Note: the PDK is modified. The flow below ran on ASAP7 with modified .lib files, in which the cells' delays, pin capacitances and power were randomly rescaled. The results are therefore not those of the original ASAP7. The other PDK files (.lef, .gds, wire RC) are unchanged.

`src/rtl/adc_packetizer_pkg.sv`:
```
`default_nettype none
// ============================================================================
// Module      : adc_packetizer_pkg
// Description : Shared types and constants for the ADC packetizer: framing
//               state encoding, cfg bit positions, status field layout.
// Revision    : 1.0 - initial release
// ============================================================================
package adc_packetizer_pkg;

  // Framing state: IDLE discards samples, RUN frames them, CLOSING waits for
  // one more sample to terminate a packet after enable dropped.
  typedef enum logic [1:0] {
    IDLE    = 2'd0,
    RUN     = 2'd1,
    CLOSING = 2'd2
  } state_t;

  // cfg register layout
  localparam int CFG_ENABLE  = 31;
  localparam int CFG_LEN_MSB = 23;
  localparam int LEN_W       = CFG_LEN_MSB + 1;

  // status register layout
  localparam int STAT_OVERFLOW  = 31;
  localparam int STAT_IN_PACKET = 30;
  localparam int STAT_PKT_MSB   = 29;
  localparam int STAT_PKT_LSB   = 16;
  localparam int STAT_DROP_MSB  = 15;
  localparam int STAT_DROP_LSB  = 0;
  localparam int PKT_CNT_W      = STAT_PKT_MSB - STAT_PKT_LSB + 1;
  localparam int DROP_CNT_W     = STAT_DROP_MSB - STAT_DROP_LSB + 1;

  // Assemble the status word from its fields.
  function automatic logic [31:0] pack_status(
    input logic                  overflow,
    input logic                  in_packet,
    input logic [PKT_CNT_W-1:0]  pkt_cnt,
    input logic [DROP_CNT_W-1:0] drop_cnt
  );
    return {overflow, in_packet, pkt_cnt, drop_cnt};
  endfunction

endpackage
`default_nettype wire

```
`src/rtl/adc_packetizer_fifo.sv`:
```
`default_nettype none
// ============================================================================
// Module      : axis_sync_fifo
// Description : Single-clock first-word-fall-through FIFO with a registered
//               head. The head register counts toward DEPTH, so exactly
//               DEPTH entries can be held. A push into an empty FIFO is
//               visible on rd_data the following cycle.
// Revision    : 1.0 - initial release
// ============================================================================
module axis_sync_fifo #(
  parameter int WIDTH = 33,
  parameter int DEPTH = 16
) (
  input  logic             aclk,
  input  logic             aresetn,
  input  logic [WIDTH-1:0] wr_data,
  input  logic             wr_en,
  output logic             full,
  output logic             empty,
  output logic [WIDTH-1:0] rd_data,
  output logic             rd_valid,
  input  logic             rd_ready
);

  localparam int AW = $clog2(DEPTH);

  logic [WIDTH-1:0] mem [DEPTH];
  logic [AW-1:0]    wr_ptr;
  logic [AW-1:0]    rd_ptr;
  logic [AW-1:0]    rd_ptr_nxt;
  logic [AW:0]      count;
  logic [AW:0]      count_nxt;
  logic [WIDTH-1:0] head_nxt;
  logic             push;
  logic             pop;

  assign full  = (count == (AW+1)'(DEPTH));
  assign empty = (count == '0);
  assign pop   = rd_valid & rd_ready;
  // a full FIFO still accepts a push when the head leaves in the same cycle
  assign push  = wr_en & (~full | pop);

  // Next read pointer, occupancy and head value; a push into a FIFO that is
  // empty after this cycle's pop bypasses the array straight to the head.
  always_comb begin
    rd_ptr_nxt = rd_ptr + AW'(pop);
    count_nxt  = count + (AW+1)'(push) - (AW+1)'(pop);
    head_nxt   = (push && (count == (AW+1)'(pop))) ? wr_data : mem[rd_ptr_nxt];
  end

  // Storage array write port (no reset needed; occupancy guards reads).
  always_ff @(posedge aclk) begin
    if (push) begin
      mem[wr_ptr] <= wr_data;
    end
  end

  // Pointers, occupancy and the registered head; reset flushes everything.
  always_ff @(posedge aclk or negedge aresetn) begin
    if (!aresetn) begin
      wr_ptr   <= '0;
      rd_ptr   <= '0;
      count    <= '0;
      rd_valid <= 1'b0;
      rd_data  <= '0;
    end else begin
      if (push) begin
        wr_ptr <= wr_ptr + AW'(1);
      end
      rd_ptr   <= rd_ptr_nxt;
      count    <= count_nxt;
      rd_valid <= (count_nxt != '0);
      if (count_nxt != '0) begin
        rd_data <= head_nxt;
      end
    end
  end

endmodule
`default_nettype wire

```
`src/rtl/adc_packetizer.sv`:
```
`default_nettype none
// ============================================================================
// Module      : adc_packetizer
// Description : Frames the free-running ADC sample stream into fixed-length
//               AXI-Stream packets for the S2MM DMA. An FWFT FIFO absorbs DMA
//               stalls; samples arriving while it is full are dropped.
//               Build option ADC_PACKETIZER_DROP_CNT_EN adds the 16-bit
//               saturating drop counter reported in status[15:0].
// Revision    : 1.0 - initial release
// ============================================================================
module adc_packetizer
  import adc_packetizer_pkg::*;
#(
  parameter int DATA_W     = 32,
  parameter int FIFO_DEPTH = 16
) (
  input  logic              aclk,
  input  logic              aresetn,
  input  logic [31:0]       cfg,
  input  logic [DATA_W-1:0] s_axis_tdata,
  input  logic              s_axis_tvalid,
  output logic [DATA_W-1:0] m_axis_tdata,
  output logic              m_axis_tvalid,
  input  logic              m_axis_tready,
  output logic              m_axis_tlast,
  output logic [31:0]       status
);

  state_t                 state;
  logic [LEN_W-1:0]       beat_cnt;
  logic [LEN_W-1:0]       len_q;
  logic                   enable_q;
  logic [PKT_CNT_W-1:0]   pkt_cnt;
  logic [DROP_CNT_W-1:0]  drop_cnt;
  logic                   overflow;

  logic                   enable;
  logic [LEN_W-1:0]       cfg_len;
  logic                   en_rise;
  logic                   fifo_full;
  logic                   fifo_empty;
  logic                   wr;
  logic                   wr_last;
  logic                   pkt_inc;
  logic                   drop;
  logic                   in_packet;
  logic                   unused_bits;

  assign enable      = cfg[CFG_ENABLE];
  assign cfg_len     = cfg[CFG_LEN_MSB:0];
  assign en_rise     = enable & ~enable_q;
  assign unused_bits = ^{cfg[30:LEN_W], fifo_empty};

  // Decide whether the current sample is written, dropped or discarded, and
  // whether it terminates a packet (natural length or forced close).
  always_comb begin
    wr      = 1'b0;
    wr_last = 1'b0;
    pkt_inc = 1'b0;
    drop    = 1'b0;
    case (state)
      RUN: begin
        if (enable) begin
          wr      = s_axis_tvalid & ~fifo_full;
          wr_last = (beat_cnt == len_q);
          drop    = s_axis_tvalid & fifo_full;
        end else if (beat_cnt != '0) begin
          wr      = s_axis_tvalid & ~fifo_full;
          wr_last = 1'b1;
          drop    = s_axis_tvalid & fifo_full;
        end
        // enable low on a packet boundary: sample discarded, not a drop
      end
      CLOSING: begin
        wr      = s_axis_tvalid & ~fifo_full;
        wr_last = 1'b1;
        drop    = s_axis_tvalid & fifo_full;
      end
      default: ;
    endcase
    pkt_inc = wr & wr_last;
  end

  // Framing FSM with beat/length tracking, packet count and overflow flag;
  // an enable rising edge restarts the statistics.
  always_ff @(posedge aclk or negedge aresetn) begin
    if (!aresetn) begin
      state    <= IDLE;
      beat_cnt <= '0;
      len_q    <= '0;
      enable_q <= 1'b0;
      pkt_cnt  <= '0;
      overflow <= 1'b0;
    end else begin
      enable_q <= enable;
      case (state)
        IDLE: begin
          if (enable) begin
            state    <= RUN;
            beat_cnt <= '0;
            len_q    <= cfg_len;
          end
        end
        RUN: begin
          if (enable) begin
            if (wr) begin
              if (wr_last) begin
                beat_cnt <= '0;
                len_q    <= cfg_len;
              end else begin
                beat_cnt <= beat_cnt + LEN_W'(1);
              end
            end
          end else if (beat_cnt == '0) begin
            state <= IDLE;
          end else if (wr) begin
            state    <= IDLE;
            beat_cnt <= '0;
          end else begin
            state <= CLOSING;
          end
        end
        CLOSING: begin
          if (wr) begin
            state    <= IDLE;
            beat_cnt <= '0;
          end
        end
        default: state <= IDLE;
      endcase
      if (en_rise) begin
        pkt_cnt  <= '0;
        overflow <= 1'b0;
      end else begin
        if (pkt_inc) begin
          pkt_cnt <= pkt_cnt + PKT_CNT_W'(1);
        end
        if (drop) begin
          overflow <= 1'b1;
        end
      end
    end
  end

`ifdef ADC_PACKETIZER_DROP_CNT_EN
  // Saturating count of samples lost to a full FIFO since the last enable.
  always_ff @(posedge aclk or negedge aresetn) begin
    if (!aresetn) begin
      drop_cnt <= '0;
    end else if (en_rise) begin
      drop_cnt <= '0;
    end else if (drop && (drop_cnt != '1)) begin
      drop_cnt <= drop_cnt + DROP_CNT_W'(1);
    end
  end
`else
  assign drop_cnt = '0;
`endif

  assign in_packet = (state == CLOSING) | ((state == RUN) & (beat_cnt != '0));
  assign status    = pack_status(overflow, in_packet, pkt_cnt, drop_cnt);

  axis_sync_fifo #(
    .WIDTH (DATA_W + 1),
    .DEPTH (FIFO_DEPTH)
  ) u_fifo (
    .aclk     (aclk),
    .aresetn  (aresetn),
    .wr_data  ({wr_last, s_axis_tdata}),
    .wr_en    (wr),
    .full     (fifo_full),
    .empty    (fifo_empty),
    .rd_data  ({m_axis_tlast, m_axis_tdata}),
    .rd_valid (m_axis_tvalid),
    .rd_ready (m_axis_tready)
  );

endmodule
`default_nettype wire

```
`config.mk`:
```
export PLATFORM = asap7
export DESIGN_NAME = adc_packetizer
export DESIGN_NICKNAME = d
export VERILOG_FILES = /design/src/rtl/adc_packetizer_pkg.sv /design/src/rtl/adc_packetizer_fifo.sv /design/src/rtl/adc_packetizer.sv
export SDC_FILE = /design/constraint.sdc
export NUM_CORES = 1
export LEC_CHECK = 0
export BUFFER_PORTS_ARGS = -buffer_cell BUFx2_ASAP7_75t_R
export CAP_MARGIN = 10
export CORE_ASPECT_RATIO = 0.5
export CORE_UTILIZATION = 64
export CORNER = TC
export CTS_BUF_LIST = BUFx4_ASAP7_75t_R BUFx8_ASAP7_75t_R
export DETAILED_ROUTE_END_ITERATION = 6
export MAX_ROUTING_LAYER = M5
export PLACE_DENSITY = 0.95
export REMOVE_ABC_BUFFERS = 1
export SLEW_MARGIN = 0
export SYNTH_ARGS = -nofsm -noshare
export SYNTH_HDL_FRONTEND = slang
export SYNTH_SLANG_ARGS = --single-unit
export TC_NLDM_LIB_FILES = /design/modified/asap7sc7p5t_AO_RVT_TT_nldm_211120.lib /design/modified/asap7sc7p5t_INVBUF_RVT_TT_nldm_220122.lib /design/modified/asap7sc7p5t_OA_RVT_TT_nldm_211120.lib /design/modified/asap7sc7p5t_SIMPLE_RVT_TT_nldm_211120.lib /design/modified/asap7sc7p5t_SEQ_RVT_TT_nldm_220123.lib
```
`constraint.sdc`:
```
# times in ps, capacitances in fF
create_clock -name aclk -period 1030 [get_ports aclk]
set_input_delay 103 -clock aclk [delete_from_list [all_inputs] [get_ports aclk]]
set_output_delay 103 -clock aclk [all_outputs]
set_load 3 [all_outputs]
```
`asap7_excerpts/config.mk`:
```
# From asap7/config.mk (excerpt)
# The design's config.mk overrides what is set with ?=.
export DONT_USE_CELLS          = *x1p*_ASAP7* *xp*_ASAP7*
export DONT_USE_CELLS          += SDF* ICG*
export PLACE_DENSITY ?= 0.60
export MIN_ROUTING_LAYER       ?= M2
export MIN_CLK_ROUTING_LAYER   ?= M4
export MAX_ROUTING_LAYER       ?= M7
```
`asap7_excerpts/tech.lef`:
```
# From asap7/lef/asap7_tech_1x_201209.lef (excerpt)
LAYER M2
  TYPE ROUTING ;
  DIRECTION HORIZONTAL ;
  WIDTH 0.018 ;
  PITCH 0.045 0.036 ;
END M2
LAYER M3
  TYPE ROUTING ;
  DIRECTION VERTICAL ;
  PITCH 0.036 ;
  WIDTH 0.018 ;
END M3
LAYER M4
  TYPE ROUTING ;
  DIRECTION HORIZONTAL ;
  PITCH 0.048 ;
  WIDTH 0.024 ;
END M4
LAYER M5
  TYPE ROUTING ;
  DIRECTION VERTICAL ;
  PITCH 0.048 ;
  WIDTH 0.024 ;
END M5
LAYER M6
  TYPE ROUTING ;
  DIRECTION HORIZONTAL ;
  PITCH 0.064 ;
  WIDTH 0.032 ;
END M6
LAYER M7
  TYPE ROUTING ;
  DIRECTION VERTICAL ;
  PITCH 0.064 ;
  WIDTH 0.032 ;
  TYPE ROUTING ;
  DIRECTION VERTICAL ;
END M7
# From asap7/lef/asap7sc7p5t_28_R_1x_220121a.lef (excerpt)
SITE asap7sc7p5t
  CLASS CORE ;
  SIZE 0.054 BY 0.270 ;
END asap7sc7p5t
```
`asap7_excerpts/setRC.tcl`:
```
# From asap7/setRC.tcl (excerpt)
# kohm/um and fF/um, for estimates until the routed wires are extracted.
set_layer_rc -layer M2 -resistance 4.62311E-02 -capacitance 1.84542E-01
set_layer_rc -layer M3 -resistance 3.63251E-02 -capacitance 1.53955E-01
set_layer_rc -layer M4 -resistance 2.03083E-02 -capacitance 1.89434E-01
set_layer_rc -layer M5 -resistance 1.93005E-02 -capacitance 1.71593E-01
set_layer_rc -layer M6 -resistance 1.18619E-02 -capacitance 1.76146E-01
set_layer_rc -layer M7 -resistance 1.25311E-02 -capacitance 1.47030E-01
set_wire_rc -signal -resistance 3.23151E-02 -capacitance 1.73323E-01
set_wire_rc -clock -resistance 5.13971E-02 -capacitance 1.44549E-01
```
`asap7_excerpts/modified/cells.lib`:
```
/* modified .lib: these are not the original PDK's values */
/* An excerpt, not the whole library; the values are the modified ones that the flow read. Cells:
   for some kinds of gate, the type with the most instances after synthesis of run 1. It also covers
   part of the worst setup path after layout of run 1. Delay tables are given for some arcs of that
   path, cut to the rows and columns near its slews and loads. Of an arc's conditions, only those
   that set its delay on the path are kept. The other tables are samples, cut to their first index
   points. Units and nominal conditions, the same in each file, are given once. Everything else is
   left out. */
/* /design/modified/asap7sc7p5t_AO_RVT_TT_nldm_211120.lib (modified) */
library (asap7sc7p5t_AO_RVT_TT_nldm_211120) {
  delay_model : table_lookup;
  capacitive_load_unit (1,ff);
  leakage_power_unit : "1pW";
  time_unit : "1ps";
  voltage_unit : "1V";
  nom_voltage : 0.7;
  lu_table_template (delay_template_7x7_x1) {
    variable_1 : input_net_transition;
    variable_2 : total_output_net_capacitance;
  }
  power_lut_template (power_template_7x7_x1) {
    variable_1 : input_transition_time;
    variable_2 : total_output_net_capacitance;
  }
  cell (AO21x1_ASAP7_75t_R) {
    area : 0.08748;
    leakage_power () {
      value : 208.693;
    }
    pin (Y) {
      direction : output;
      function : "(A1 * A2) + (B)";
      max_capacitance : 46.08;
      internal_power () {
        related_pin : "B";
        when : "(!A1 * !A2)";
        rise_power (power_template_7x7_x1) {
          index_1 ("5, 10");
          index_2 ("0.72, 1.44");
          values ( \
            "0.0950077, 0.0988184", \
            "0.0910973, 0.0946928" \
          );
        }
      }
    }
    pin (A1) {
      direction : input;
      capacitance : 0.695031;
      rise_capacitance : 0.695031;
      fall_capacitance : 0.684349;
    }
    pin (A2) {
      direction : input;
      capacitance : 0.712525;
      rise_capacitance : 0.712525;
      fall_capacitance : 0.712012;
    }
    pin (B) {
      direction : input;
      capacitance : 0.713421;
      rise_capacitance : 0.705637;
      fall_capacitance : 0.713421;
    }
  }
  cell (AO221x1_ASAP7_75t_R) {
    area : 0.1458;
    pin (Y) {
      direction : output;
      function : "(A1 * A2) + (B1 * B2) + (C)";
      max_capacitance : 46.08;
      timing () {
        related_pin : "A1";
        timing_sense : positive_unate;
        timing_type : combinational;
        when : "(A2 * !B1 * !B2 * !C)";
        cell_rise (delay_template_7x7_x1) {
          index_1 ("20, 40, 80");
          index_2 ("0.72, 1.44");
          values ( \
            "41.3322, 46.2798", \
            "49.8022, 54.7641", \
            "62.547, 67.7446" \
          );
        }
      }
    }
    pin (A1) {
      direction : input;
      capacitance : 0.589888;
      rise_capacitance : 0.581151;
      fall_capacitance : 0.589888;
    }
    pin (A2) {
      direction : input;
      capacitance : 0.547007;
      rise_capacitance : 0.54424;
      fall_capacitance : 0.547007;
    }
    pin (B1) {
      direction : input;
      capacitance : 0.647295;
      rise_capacitance : 0.647056;
      fall_capacitance : 0.647295;
    }
    pin (B2) {
      direction : input;
      capacitance : 0.606193;
      rise_capacitance : 0.606193;
      fall_capacitance : 0.599256;
    }
    pin (C) {
      direction : input;
      capacitance : 0.602073;
      rise_capacitance : 0.594065;
      fall_capacitance : 0.602073;
    }
  }
  cell (AO32x1_ASAP7_75t_R) {
    area : 0.11664;
    pin (Y) {
      direction : output;
      function : "(A1 * A2 * A3) + (B1 * B2)";
      max_capacitance : 46.08;
      timing () {
        related_pin : "A2";
        timing_sense : positive_unate;
        timing_type : combinational;
        when : "(A1 * A3 * B1 * !B2)";
        cell_rise (delay_template_7x7_x1) {
          index_1 ("10, 20");
          index_2 ("0.72, 1.44");
          values ( \
            "31.8672, 36.9067", \
            "35.0774, 40.1109" \
          );
        }
      }
    }
    pin (A1) {
      direction : input;
      capacitance : 0.627999;
      rise_capacitance : 0.623139;
      fall_capacitance : 0.627999;
    }
    pin (A2) {
      direction : input;
      capacitance : 0.52109;
      rise_capacitance : 0.52109;
      fall_capacitance : 0.516478;
    }
    pin (A3) {
      direction : input;
      capacitance : 0.581659;
      rise_capacitance : 0.581659;
      fall_capacitance : 0.576314;
    }
    pin (B1) {
      direction : input;
      capacitance : 0.553814;
      rise_capacitance : 0.553814;
      fall_capacitance : 0.553796;
    }
    pin (B2) {
      direction : input;
      capacitance : 0.501416;
      rise_capacitance : 0.501416;
      fall_capacitance : 0.494343;
    }
  }
}
/* /design/modified/asap7sc7p5t_INVBUF_RVT_TT_nldm_220122.lib (modified) */
library (asap7sc7p5t_INVBUF_RVT_TT_nldm_211120) {
  lu_table_template (delay_template_7x7_x1) {
    variable_1 : input_net_transition;
    variable_2 : total_output_net_capacitance;
  }
  cell (BUFx2_ASAP7_75t_R) {
    area : 0.0729;
    leakage_power () {
      value : 121.419;
    }
    pin (Y) {
      direction : output;
      function : "A";
      max_capacitance : 92.16;
    }
    pin (A) {
      direction : input;
      capacitance : 0.523593;
      rise_capacitance : 0.523593;
      fall_capacitance : 0.523545;
    }
  }
  cell (BUFx6f_ASAP7_75t_R) {
    area : 0.1458;
    pin (Y) {
      direction : output;
      function : "A";
      max_capacitance : 184.32;
      timing () {
        related_pin : "A";
        timing_sense : positive_unate;
        timing_type : combinational;
        cell_fall (delay_template_7x7_x1) {
          index_1 ("160, 320");
          index_2 ("46.08, 92.16");
          values ( \
            "138.932, 186.282", \
            "171.417, 218.343" \
          );
        }
      }
    }
    pin (A) {
      direction : input;
      capacitance : 1.17881;
      rise_capacitance : 1.17766;
      fall_capacitance : 1.17881;
    }
  }
  cell (INVx1_ASAP7_75t_R) {
    area : 0.04374;
    leakage_power () {
      value : 57.2979;
    }
    pin (Y) {
      direction : output;
      function : "!A";
      max_capacitance : 46.08;
      timing () {
        related_pin : "A";
        timing_sense : negative_unate;
        timing_type : combinational;
        cell_rise (delay_template_7x7_x1) {
          index_1 ("5, 10, 20");
          index_2 ("0.72, 1.44");
          values ( \
            "8.70301, 12.4", \
            "10.9612, 14.636", \
            "14.6074, 19.2384" \
          );
        }
      }
    }
    pin (A) {
      direction : input;
      capacitance : 0.502142;
      rise_capacitance : 0.502142;
      fall_capacitance : 0.501914;
    }
  }
}
/* /design/modified/asap7sc7p5t_OA_RVT_TT_nldm_211120.lib (modified) */
library (asap7sc7p5t_OA_RVT_TT_nldm_211120) {
  lu_table_template (delay_template_7x7_x1) {
    variable_1 : input_net_transition;
    variable_2 : total_output_net_capacitance;
  }
  cell (OA211x2_ASAP7_75t_R) {
    area : 0.11664;
    pin (Y) {
      direction : output;
      function : "(A1 * B * C) + (A2 * B * C)";
      max_capacitance : 92.16;
      timing () {
        related_pin : "A1";
        timing_sense : positive_unate;
        timing_type : combinational;
        cell_rise (delay_template_7x7_x1) {
          index_1 ("20, 40, 80");
          index_2 ("1.44, 2.88, 5.76");
          values ( \
            "46.6789, 53.0067, 63.5528", \
            "55.4567, 61.8102, 72.3773", \
            "68.288, 74.7578, 85.3983" \
          );
        }
      }
    }
    pin (A1) {
      direction : input;
      capacitance : 0.47833;
      rise_capacitance : 0.473461;
      fall_capacitance : 0.47833;
    }
    pin (A2) {
      direction : input;
      capacitance : 0.50657;
      rise_capacitance : 0.506318;
      fall_capacitance : 0.50657;
    }
    pin (B) {
      direction : input;
      capacitance : 0.385936;
      rise_capacitance : 0.385936;
      fall_capacitance : 0.379798;
    }
    pin (C) {
      direction : input;
      capacitance : 0.396365;
      rise_capacitance : 0.396365;
      fall_capacitance : 0.387939;
    }
  }
  cell (OA21x2_ASAP7_75t_R) {
    area : 0.10206;
    leakage_power () {
      value : 151.149;
    }
    pin (Y) {
      direction : output;
      function : "(A1 * B) + (A2 * B)";
      max_capacitance : 92.16;
    }
    pin (A1) {
      direction : input;
      capacitance : 0.54359;
      rise_capacitance : 0.536202;
      fall_capacitance : 0.54359;
    }
    pin (A2) {
      direction : input;
      capacitance : 0.573193;
      rise_capacitance : 0.572246;
      fall_capacitance : 0.573193;
    }
    pin (B) {
      direction : input;
      capacitance : 0.561201;
      rise_capacitance : 0.561201;
      fall_capacitance : 0.553809;
    }
  }
}
/* /design/modified/asap7sc7p5t_SIMPLE_RVT_TT_nldm_211120.lib (modified) */
library (asap7sc7p5t_SIMPLE_RVT_TT_nldm_211120) {
  lu_table_template (delay_template_7x7_x1) {
    variable_1 : input_net_transition;
    variable_2 : total_output_net_capacitance;
  }
  power_lut_template (power_template_7x7_x1) {
    variable_1 : input_transition_time;
    variable_2 : total_output_net_capacitance;
  }
  cell (AND4x1_ASAP7_75t_R) {
    area : 0.10206;
    leakage_power () {
      value : 92.1278;
    }
    pin (Y) {
      direction : output;
      function : "(A * B * C * D)";
      max_capacitance : 46.08;
      timing () {
        related_pin : "A";
        timing_sense : positive_unate;
        timing_type : combinational;
        cell_rise (delay_template_7x7_x1) {
          index_1 ("5, 10");
          index_2 ("0.72, 1.44");
          values ( \
            "28.2653, 32.6926", \
            "29.4768, 33.9419" \
          );
        }
      }
    }
    pin (A) {
      direction : input;
      capacitance : 0.576781;
      rise_capacitance : 0.575659;
      fall_capacitance : 0.576781;
    }
    pin (B) {
      direction : input;
      capacitance : 0.535945;
      rise_capacitance : 0.535945;
      fall_capacitance : 0.524934;
    }
    pin (C) {
      direction : input;
      capacitance : 0.532825;
      rise_capacitance : 0.532825;
      fall_capacitance : 0.520007;
    }
    pin (D) {
      direction : input;
      capacitance : 0.550746;
      rise_capacitance : 0.550746;
      fall_capacitance : 0.538158;
    }
  }
  cell (FAx1_ASAP7_75t_R) {
    area : 0.20412;
    leakage_power () {
      value : 201.58;
    }
    pin (CON) {
      direction : output;
      function : "(!A * !B) + (!A * !CI) + (!B * !CI)";
      max_capacitance : 46.08;
      timing () {
        related_pin : "A";
        timing_sense : negative_unate;
        timing_type : combinational;
        cell_rise (delay_template_7x7_x1) {
          index_1 ("5, 10, 20");
          index_2 ("0.72, 1.44, 2.88");
          values ( \
            "36.5271, 47.2421, 68.5551", \
            "39.5697, 50.387, 71.6739", \
            "45.014, 55.8178, 77.1894" \
          );
        }
      }
    }
    pin (SN) {
      direction : output;
      function : "(A * B * !CI) + (A * !B * CI) + (!A * B * CI) + (!A * !B * !CI)";
      max_capacitance : 46.08;
    }
    pin (A) {
      direction : input;
      capacitance : 1.6808;
      rise_capacitance : 1.67743;
      fall_capacitance : 1.6808;
    }
    pin (B) {
      direction : input;
      capacitance : 1.83697;
      rise_capacitance : 1.83619;
      fall_capacitance : 1.83697;
    }
    pin (CI) {
      direction : input;
      capacitance : 1.3749;
      rise_capacitance : 1.37292;
      fall_capacitance : 1.3749;
    }
  }
  cell (NAND2x1_ASAP7_75t_R) {
    area : 0.08748;
    leakage_power () {
      value : 126.817;
    }
    pin (Y) {
      direction : output;
      function : "(!A) + (!B)";
      max_capacitance : 46.08;
      timing () {
        related_pin : "B";
        timing_sense : negative_unate;
        timing_type : combinational;
        cell_rise (delay_template_7x7_x1) {
          index_1 ("80, 160, 320");
          index_2 ("0.72, 1.44, 2.88");
          values ( \
            "31.157, 39.5985, 52.4849", \
            "43.2101, 54.5559, 72.2689", \
            "61.3029, 76.0698, 100.652" \
          );
        }
      }
    }
    pin (A) {
      direction : input;
      capacitance : 0.910968;
      rise_capacitance : 0.910968;
      fall_capacitance : 0.877653;
    }
    pin (B) {
      direction : input;
      capacitance : 0.911105;
      rise_capacitance : 0.909736;
      fall_capacitance : 0.911105;
    }
  }
  cell (NOR2x1_ASAP7_75t_R) {
    area : 0.08748;
    leakage_power () {
      value : 123.915;
    }
    pin (Y) {
      direction : output;
      function : "(!A * !B)";
      max_capacitance : 46.08;
      timing () {
        related_pin : "A";
        timing_sense : negative_unate;
        timing_type : combinational;
        cell_rise (delay_template_7x7_x1) {
          index_1 ("5, 10, 20");
          index_2 ("0.72, 1.44, 2.88");
          values ( \
            "17.0929, 22.2601, 32.4394", \
            "19.8621, 25.07, 35.3023", \
            "24.2588, 30.0539, 40.3411" \
          );
        }
      }
      internal_power () {
        related_pin : "B";
        rise_power (power_template_7x7_x1) {
          index_1 ("5, 10");
          index_2 ("0.72, 1.44, 2.88");
          values ( \
            "0.177903, 0.18139, 0.183895", \
            "0.172263, 0.177628, 0.179116" \
          );
        }
      }
    }
    pin (A) {
      direction : input;
      capacitance : 0.961306;
      rise_capacitance : 0.925193;
      fall_capacitance : 0.961306;
    }
    pin (B) {
      direction : input;
      capacitance : 0.976493;
      rise_capacitance : 0.976493;
      fall_capacitance : 0.974122;
    }
  }
  cell (OR3x1_ASAP7_75t_R) {
    area : 0.08748;
    leakage_power () {
      value : 143.24;
    }
    pin (Y) {
      direction : output;
      function : "(A) + (B) + (C)";
      max_capacitance : 46.08;
      timing () {
        related_pin : "A";
        timing_sense : positive_unate;
        timing_type : combinational;
        cell_rise (delay_template_7x7_x1) {
          index_1 ("5, 10");
          index_2 ("0.72, 1.44");
          values ( \
            "16.2317, 19.9653", \
            "18.2761, 22.0026" \
          );
        }
      }
    }
    pin (A) {
      direction : input;
      capacitance : 0.692066;
      rise_capacitance : 0.692066;
      fall_capacitance : 0.689612;
    }
    pin (B) {
      direction : input;
      capacitance : 0.647083;
      rise_capacitance : 0.633839;
      fall_capacitance : 0.647083;
    }
    pin (C) {
      direction : input;
      capacitance : 0.647417;
      rise_capacitance : 0.632938;
      fall_capacitance : 0.647417;
    }
  }
  cell (TIEHIx1_ASAP7_75t_R) {
    area : 0.04374;
    leakage_power () {
      value : 1.13111;
    }
    pin (H) {
      direction : output;
      function : "1";
    }
  }
  cell (XNOR2x2_ASAP7_75t_R) {
    area : 0.16038;
    leakage_power () {
      value : 333.517;
    }
    pin (Y) {
      direction : output;
      function : "(A * B) + (!A * !B)";
      max_capacitance : 92.16;
      timing () {
        related_pin : "A";
        timing_sense : positive_unate;
        timing_type : combinational;
        when : "B";
        cell_rise (delay_template_7x7_x1) {
          index_1 ("5, 10, 20");
          index_2 ("1.44, 2.88, 5.76");
          values ( \
            "31.0583, 36.2998, 45.3012", \
            "32.6959, 37.9367, 46.9399", \
            "35.8844, 41.1079, 50.0775" \
          );
        }
      }
    }
    pin (A) {
      direction : input;
      capacitance : 0.992108;
      rise_capacitance : 0.987761;
      fall_capacitance : 0.992108;
    }
    pin (B) {
      direction : input;
      capacitance : 0.959155;
      rise_capacitance : 0.959155;
      fall_capacitance : 0.852485;
    }
  }
}
/* /design/modified/asap7sc7p5t_SEQ_RVT_TT_nldm_220123.lib (modified) */
library (asap7sc7p5t_SEQ_RVT_TT_nldm_220123) {
  lu_table_template (delay_template_7x7) {
    variable_1 : input_net_transition;
    variable_2 : total_output_net_capacitance;
  }
  power_lut_template (passive_power_template_7x1) {
    variable_1 : input_transition_time;
  }
  cell (DFFASRHQNx1_ASAP7_75t_R) {
    area : 0.37908;
    pin (QN) {
      direction : output;
      function : "IQN";
      max_capacitance : 46.08;
      timing () {
        related_pin : "CLK";
        timing_sense : non_unate;
        timing_type : rising_edge;
        cell_fall (delay_template_7x7) {
          index_1 ("10, 20, 40");
          index_2 ("1.44, 2.88, 5.76");
          values ( \
            "73.6252, 84.8028, 101.321", \
            "77.7568, 88.9366, 105.457", \
            "84.7247, 95.9079, 112.434" \
          );
        }
      }
    }
    pin (CLK) {
      direction : input;
      capacitance : 0.45827;
      rise_capacitance : 0.45827;
      fall_capacitance : 0.456485;
    }
    pin (D) {
      direction : input;
      capacitance : 0.556062;
      rise_capacitance : 0.556062;
      fall_capacitance : 0.553167;
    }
    pin (RESETN) {
      direction : input;
      capacitance : 0.732392;
      rise_capacitance : 0.732392;
      fall_capacitance : 0.729951;
    }
    pin (SETN) {
      direction : input;
      capacitance : 1.06866;
      rise_capacitance : 1.06647;
      fall_capacitance : 1.06866;
    }
    ff (IQN,IQNN) {
      clear : "!SETN";
      clocked_on : "CLK";
      next_state : "!D";
      preset : "!RESETN";
    }
  }
  cell (DFFHQNx1_ASAP7_75t_R) {
    area : 0.2916;
    leakage_power () {
      value : 333.119;
    }
    pin (QN) {
      direction : output;
      function : "IQN";
      max_capacitance : 46.08;
    }
    pin (CLK) {
      direction : input;
      capacitance : 0.469989;
      rise_capacitance : 0.469722;
      fall_capacitance : 0.469989;
      internal_power () {
        when : "(!D * !QN)";
        fall_power (passive_power_template_7x1) {
          index_1 ("5, 10");
          values ( \
            "0.504977, 0.501956" \
          );
        }
      }
    }
    pin (D) {
      direction : input;
      capacitance : 0.553234;
      rise_capacitance : 0.553234;
      fall_capacitance : 0.550149;
    }
    ff (IQN,IQNN) {
      clocked_on : "CLK";
      next_state : "!D";
    }
  }
}
```
# results with the modified .lib
* Cells and area after synthesis of run 1, for the excerpt's cell types *
instances and area
  library cell      count  total area (µm²)
  AO21x1            535    46.802
  DFFHQNx1          528    153.965
  NOR2x1            489    42.778
  NAND2x1           326    28.518
  BUFx2             280    20.412
  AO221x1           133    19.391
  DFFASRHQNx1       113    42.836
  INVx1             109    4.768
  OR3x1             83     7.261
  OA21x2            68     6.940
  OA211x2           63     7.348
  XNOR2x2           37     5.934
  AO32x1            35     4.082
  AND4x1            20     2.041
  BUFx6f            6      0.875
  FAx1              1      0.204
  TIEHIx1           1      0.044
  other types (28)  498    59.443
  total             3325   453.642

* Slew, load and delay along the final worst setup path of run 1 *
With extracted wires. A load is pins plus wire; the timer also models wire resistance, so a delay can differ from the table's value at that load.

start of the path
  path kind = register to register
  launch clock arrival = 188.6 ps

arcs
  library cell  arc        edge in and out  wire delay to the input (ps)  input transition (ps)  fanout  output load (fF)  cell delay (ps)
  DFFASRHQNx1   CLK -> QN  rise -> fall     0.0                           31.2                   5       4.15              100.0
  OAI21x1       A1 -> Y    fall -> rise     0.3                           59.3                   7       6.85              79.1
  NAND2x1       B -> Y     rise -> fall     1.5                           113.4                  2       6.27              65.0
  BUFx24        A -> Y     fall -> fall     0.4                           83.2                   147     164.83            108.7
  BUFx6f        A -> Y     fall -> fall     168.8                         538.3                  59      65.35             219.3
  NAND2x1       B -> Y     fall -> rise     37.4                          211.2                  1       0.76              49.7
  AO221x1       A1 -> Y    rise -> rise     0.1                           53.7                   1       0.82              54.8
  AO32x1        A2 -> Y    rise -> rise     0.1                           19.9                   1       0.58              34.0
  OA211x2       A1 -> Y    rise -> rise     0.0                           25.5                   1       0.79              46.2

end of the path
  arrival = 1154.0 ps
  data required time = 1192.4 ps
  setup slack = 38.4 ps

# results with the modified .lib
==> flow_summary.json, run 1 <==
{
  "cts_hold_buf": 61,
  "yosysWarnings": 1,
  "syn_area_um2": 454,
  "vias_per_cell": 8.52,
  "fin_cells": 3616,
  "cts.clk_slew.worst_paths_ps": 31,
  "dr.pass1.iters": 4,
  "cts_tree": "built",
  "dr.first_iter.drc_count": 951,
  "synth_cell_types": 45,
  "power-per-cell-area_nw_per_um2": 8140,
  "place_ws_ps": 124,
  "async_flop_share_pct": 17.6,
  "hold_path_class": "input port to flip-flop",
  "synth_top_area_cell": "DFFHQNx1",
  "nNetsFinal": 3460,
  "wl_per_cell_um": 2.63,
  "cts_root_buf": "BUFx8",
  "hold_viol": 0,
  "via_count": 30800,
  "fp.coreArea_um2": 700,
  "grt_pass1_wl_um": 14600,
  "worstSetupPathType": "flip-flop to flip-flop",
  "cp_data_required_time_ps": 1192,
  "ys_seq_elements": 641,
  "setup_viol": 0,
  "p_clk_share_pct": 13.6,
  "switchingPower_w": 0.00154,
  "m2_length_um": 3040,
  "die_w_um": 39.7,
  "crit-reg2reg-launch": "u_fifo.rd_valid",
  "outcome": "finished with violations",
  "insertedDiodeCount": 0,
  "worst_pin_slew_ps": 569,
  "ctsLongestPathBuffers": 3,
  "rsz0062_at_grt": "false",
  "combPwrFrac_pct": 49.0,
  "port_buffers": 110,
  "synth_cells": 3325,
  "htree_levels": 3,
  "postCtsSetupBuffers": 0,
  "finalSetupTns_ps": 0,
  "cts_buffers": 69,
  "seqPwrFrac_pct": 37.4,
  "cp.arrival_ps": 1154,
  "die_h_um": 20.8,
  "place_inst": 3429,
  "place_area_um2": 452,
  "wl_m4_um": 1640,
  "layout-drive-gt1-share_pct": 16.7,
  "dpl.hpwl_um": 5340,
  "grt_use_total_pct": 17.7,
  "p_leak_nw": 487,
  "place_congestion": 0.610,
  "fin_crit_ps": 992,
  "ff2ff_path_depth": 8,
  "worstHoldStart": "s_axis_tvalid",
  "yosys-top-cells-area": "DFFHQNx1 34%, AO21x1 10%, DFFASRHQNx1 9.4%",
  "num_rows": 69,
  "worst_slack_ps": 38.4,
  "dieArea_um2": 826,
  "path_max_fanout": 147,
  "min_path_cells": 4,
  "clock_latency_ps": 189,
  "layout_commonest_cell": "AO21x1",
  "ant_nets": 0,
  "fin_skew_ps": 13.2,
  "design_area_um2": 473,
  "yosysTopAreaCellShare_pct": 33.9,
  "max_freq_mhz": 1010,
  "startpoint": "u_fifo.rd_valid",
  "r2r_slack_ps": 38,
  "cp-end-kind": "flip-flop",
  "clock_sinks": 641,
  "grt_max_degree": 148,
  "cp-start-kind": "flip-flop",
  "grt-ovfl-total": 0,
  "whs_endpoint": "overflow",
  "p_int_w": 0.00230,
  "initial_utilization_pct": 64.8,
  "violations": "slew limit",
  "drc": 0,
  "io_pins": 134,
  "maxCapViolations": 0,
  "irDropWorstVdd_v": 0.00779,
  "area_growth_pct": 4.24,
  "layout.cells.most_common_list": "534 x AO21x1, 528 x DFFHQNx1, 489 x NOR2x1, 326 x NAND2x1, 271 x AOI21x1",
  "slew_headroom_pct": -77.7,
  "ys.flop_type": "DFFHQNx1",
  "syn_area_per_cell_um2": 0.136,
  "wl_um": 9510,
  "grt_pass1_vias": 27900,
  "post-route-period-util_pct": 96.3,
  "r2r-end": "u_fifo.rd_data[29]",
  "maxSlewViolCount": 205,
  "switching_share_pct": 40.1,
  "yosysSeqAreaShare_pct": 43.4,
  "wl_m3_um": 4550
}
==> worst max-delay path: stages, from the launching register on <==
cell,delay (ps)
DFFASRHQNx1,100
OAI21x1,79
NAND2x1,65
BUFx24,109
BUFx6f,219
NAND2x1,50
AO221x1,55
AO32x1,34
OA211x2,46
==> how the worst max path moves through the flow <==
stage / depth (start not counted) / slack (ps) / to
after global placement: 13 / 139 / u_fifo.rd_data[27]
after floorplan: 8 / -3679 / u_fifo.rd_data[32]
final: 8 / 38 / u_fifo.rd_data[29]
after CTS: 13 / 100 / u_fifo.rd_data[27]
after global routing: 13 / 75 / u_fifo.rd_data[29]
after detailed placement: 13 / 124 / u_fifo.rd_data[0]
==> power groups by stage <==
stage | Sequential, W | Clock, W | Combinational (W)
floorplan | 0.00144 | 0 | 0.00183
global placement | 0.00146 | 0 | 0.00180
detailed placement | 0.00147 | 0 | 0.00183
CTS | 0.00144 | 0.000521 | 0.00184
global route | 0.00146 | 0.000547 | 0.00195
finish | 0.00144 | 0.000523 | 0.00189
==> synth_stat cells, types with 35 or more instances <==
cell type    count
AO221x1        133
OA21x2          68
NAND2x1        326
AOI21x1        271
OA211x2         63
AO32x1          35
DFFASRHQNx1    113
INVx1          109
XNOR2x2         37
AO31x2          35
OR3x1           83
BUFx3           60
DFFHQNx1       528
BUFx2          280
NOR2x1         489
AO21x1         535
==> cells by family after synthesis <==
| logic type | after synthesis | synth area share, % |
|---|---|---|
| other cells | 2 | 0.0193 |
| flops | 641 | 43.4 |
| simple gates | 1006 | 19.7 |
| xor+xnor | 37 | 1.31 |
| fa+ha+maj | 1 | 0.0450 |
| compound gates | 1168 | 28.3 |
| buf+inv | 470 | 7.29 |
==> sequential cells by signal, indices dropped and copies added, names as in the netlist <==
signal	cells
u_fifo.mem	528
u_fifo.rd_data	33
beat_cnt	24
len_q	24
pkt_cnt	14
u_fifo.count	5
u_fifo.rd_ptr	4
u_fifo.wr_ptr	4
state	2
enable_q	1
overflow	1
u_fifo.rd_valid	1
==> area by class of cell <==
cell class                 count  area, um2
clock buffer                  71       12.3
sequential                   641        197
clock inverter                52       3.12
multi-input combinational   2212        224
tie                          129       5.64
inverter                     112       5.21
fill                        2903        227
tap                          173       5.04
timing repair buffer         226       21.1
==> through the flow <==
| stage | hold WS [ps] | total power [W] | util (%) |
|---|---|---|---|
| final | 18.9 | 0.00385 | 67.5 |
| after global placement | 80.6 | 0.00326 | 64.5 |
| after detailed placement | 82.2 | 0.00329 | 64.5 |
| after floorplan | 77.0 | 0.00327 | - |
| after CTS | 0.730 | 0.00380 | 67.4 |
| after global routing | 9.16 | 0.00396 | 67.5 |
==> layer usage <==
layer	GRT usage (%)	part of all wire (%)
M3	27.7	48
M2	32.5	32
M6	-	0
M7	-	0
M5	2.59	2.9
M4	3.51	17
No activity file was read; power rests on OpenSTA's default activity.
==> run 2, diff against run 1 <==
--- a/config.mk
+++ b/config.mk
@@ -7,7 +7,6 @@
 export LEC_CHECK = 0
 export BUFFER_PORTS_ARGS = -buffer_cell BUFx2_ASAP7_75t_R
 export CAP_MARGIN = 10
-export CORE_ASPECT_RATIO = 0.5
 export CORE_UTILIZATION = 64
 export CORNER = TC
 export CTS_BUF_LIST = BUFx4_ASAP7_75t_R BUFx8_ASAP7_75t_R
# results with the modified .lib
==> flow_summary.json, run 2 (synthesis results as in run 1) <==
{
  "via_count": 30900,
  "wl_m3_um": 4770,
  "clock_latency_ps": 192,
  "grt_pass1_wl_um": 14700,
  "ant_nets": 0,
  "wl_per_cell_um": 2.61,
  "rsz0062_at_grt": "false",
  "power-per-cell-area_nw_per_um2": 8140,
  "r2r_slack_ps": 126,
  "worst_pin_slew_ps": 403,
  "grt-ovfl-total": 0,
  "layout.cells.most_common_list": "534 x AO21x1, 528 x DFFHQNx1, 489 x NOR2x1, 326 x NAND2x1, 271 x AOI21x1",
  "initial_utilization_pct": 64.5,
  "fin_skew_ps": 11.9,
  "layout-drive-gt1-share_pct": 16.9,
  "cp-end-kind": "flip-flop",
  "ctsLongestPathBuffers": 3,
  "hold_viol": 0,
  "maxSlewViolCount": 61,
  "post-route-period-util_pct": 87.7,
  "die_w_um": 28.6,
  "area_growth_pct": 4.83,
  "die_h_um": 28.6,
  "grt_pass1_vias": 27700,
  "worstSetupPathType": "flip-flop to flip-flop",
  "cts_hold_buf": 61,
  "combPwrFrac_pct": 48.2,
  "dr.pass1.iters": 4,
  "postCtsSetupBuffers": 0,
  "total_power_w": 0.00387,
  "highest_layer": "M5",
  "wl_m4_um": 1540,
  "ff2ff_path_depth": 8,
  "htree_levels": 3,
  "irDropWorstVdd_v": 0.00583,
  "slew_headroom_pct": -25.8,
  "port_buffers": 110,
  "fillers": 3024,
  "io_pins": 134,
  "setup_viol": 0,
  "holdWs_ps": 19.3,
  "p_clk_share_pct": 14.5,
  "outcome": "finished with violations",
  "insertedDiodeCount": 0,
  "hold_path_class": "input port to flip-flop",
  "cts.clk_slew.worst_paths_ps": 29,
  "cts_tree": "built",
  "multi_input_area_um2": 224,
  "top_register": "u_fifo.mem",
  "cp.arrival_ps": 1070,
  "place_area_um2": 453,
  "endpoint": "u_fifo.rd_data[8]",
  "violations": "slew limit",
  "grt_use_total_pct": 18.0,
  "cpPeakStageDelay_ps": 168,
  "dieArea_um2": 819,
  "crit-reg2reg-launch": "u_fifo.rd_valid",
  "fin_crit_ps": 904,
  "drc": 0,
  "cp_cell_sequence": "OR3x1 > XNOR2x2 > INVx11 > BUFx6f > AOI21x1 > AO221x1 > AO32x1 > OA211x2",
  "cts_buffers": 75,
  "m2_length_um": 3080,
  "wl_um": 9650,
  "cts_root_buf": "BUFx8",
  "switchingPower_w": 0.00155,
  "layout_commonest_cell": "AO21x1",
  "nNetsFinal": 3466,
  "place_congestion": 0.633,
  "fin_util_pct": 67.6,
  "cp_data_required_time_ps": 1197,
  "grt_max_degree": 93,
  "design_area_um2": 476,
  "num_rows": 98,
  "clock_sinks": 641,
  "switching_share_pct": 40.1,
  "cp-start-kind": "flip-flop",
  "register_area_um2": 197,
  "p_leak_nw": 486,
  "r2r-end": "u_fifo.rd_data[8]",
  "p_int_w": 0.00232,
  "startpoint": "u_fifo.rd_valid",
  "dpl.hpwl_um": 5280,
  "maxCapViolations": 0,
  "reg_top3": "u_fifo.mem: 528 flops, u_fifo.rd_data: 33 flops",
  "vias_per_cell": 8.34,
  "slowest_stage": "BUFx6f",
  "largest_reg_flops": 528,
  "max_freq_mhz": 1110,
  "seqPwrFrac_pct": 37.3,
  "finalSetupTns_ps": 0,
  "path_max_fanout": 92,
  "dr.first_iter.drc_count": 1029,
  "fp.coreArea_um2": 703
}
## run 2: per-layer routing
layer | up-vias | GRT usage [%]
M6 | 0 | -
M3 | 2612 | 28.5
M1 | 11400 | -
M5 | 0 | 2.61
M2 | 16600 | 33.1
M4 | 292 | 3.04
M7 | - | -
## run 2: final cells by class
cell class	count	area share, %
clock buffer	78	2.85
clock inverter	56	0.843
inverter	112	1.09
multi-input combinational	2212	47.0
sequential	641	41.4
tap	246	1.51
tie	129	1.19
timing repair buffer	226	4.08
## run 2: power groups by stage
| stage | logic (W) | registers (W) | clock network (W) |
|---|---|---|---|
| after global routing | 0.00192 | 0.00146 | 0.000586 |
| final | 0.00187 | 0.00144 | 0.000563 |
| after floorplan | 0.00183 | 0.00144 | 0 |
| after detailed placement | 0.00182 | 0.00147 | 0 |
| after CTS | 0.00183 | 0.00144 | 0.000561 |
| after global placement | 0.00179 | 0.00146 | 0 |
## run 2: through the flow
| stage | std cells | setup slack, ps |
|---|---|---|
| final | 3700 | 126 |
| after global placement | 3504 | 150 |
| after detailed placement | 3504 | 148 |
| after floorplan | 3094 | -3679 |
| after global routing | 3700 | 109 |
| after CTS | 3699 | 134 |
## run 2: critical path: cells and delay by family, from the launching register on
family / cells / cell delay (ps)
AOI/OAI and AO/OA: 4 / 168
xor gates and xnor gates: 1 / 147
buffers and inverters: 2 / 273
DFF: 1 / 99
and+or+nand+nor: 1 / 83
## run 2: worst min-delay path by stage
stage / from / to / cells past startpoint
6_report: s_axis_tvalid / overflow / 4
5_1_grt: s_axis_tvalid / overflow / 4
2_1_floorplan: aresetn / beat_cnt[0] / 0
3_3_place_gp: pkt_cnt[11] / pkt_cnt[11] / 1
3_5_place_dp: pkt_cnt[11] / pkt_cnt[11] / 1
4_1_cts: s_axis_tdata[25] / u_fifo.mem[11][25] / 2
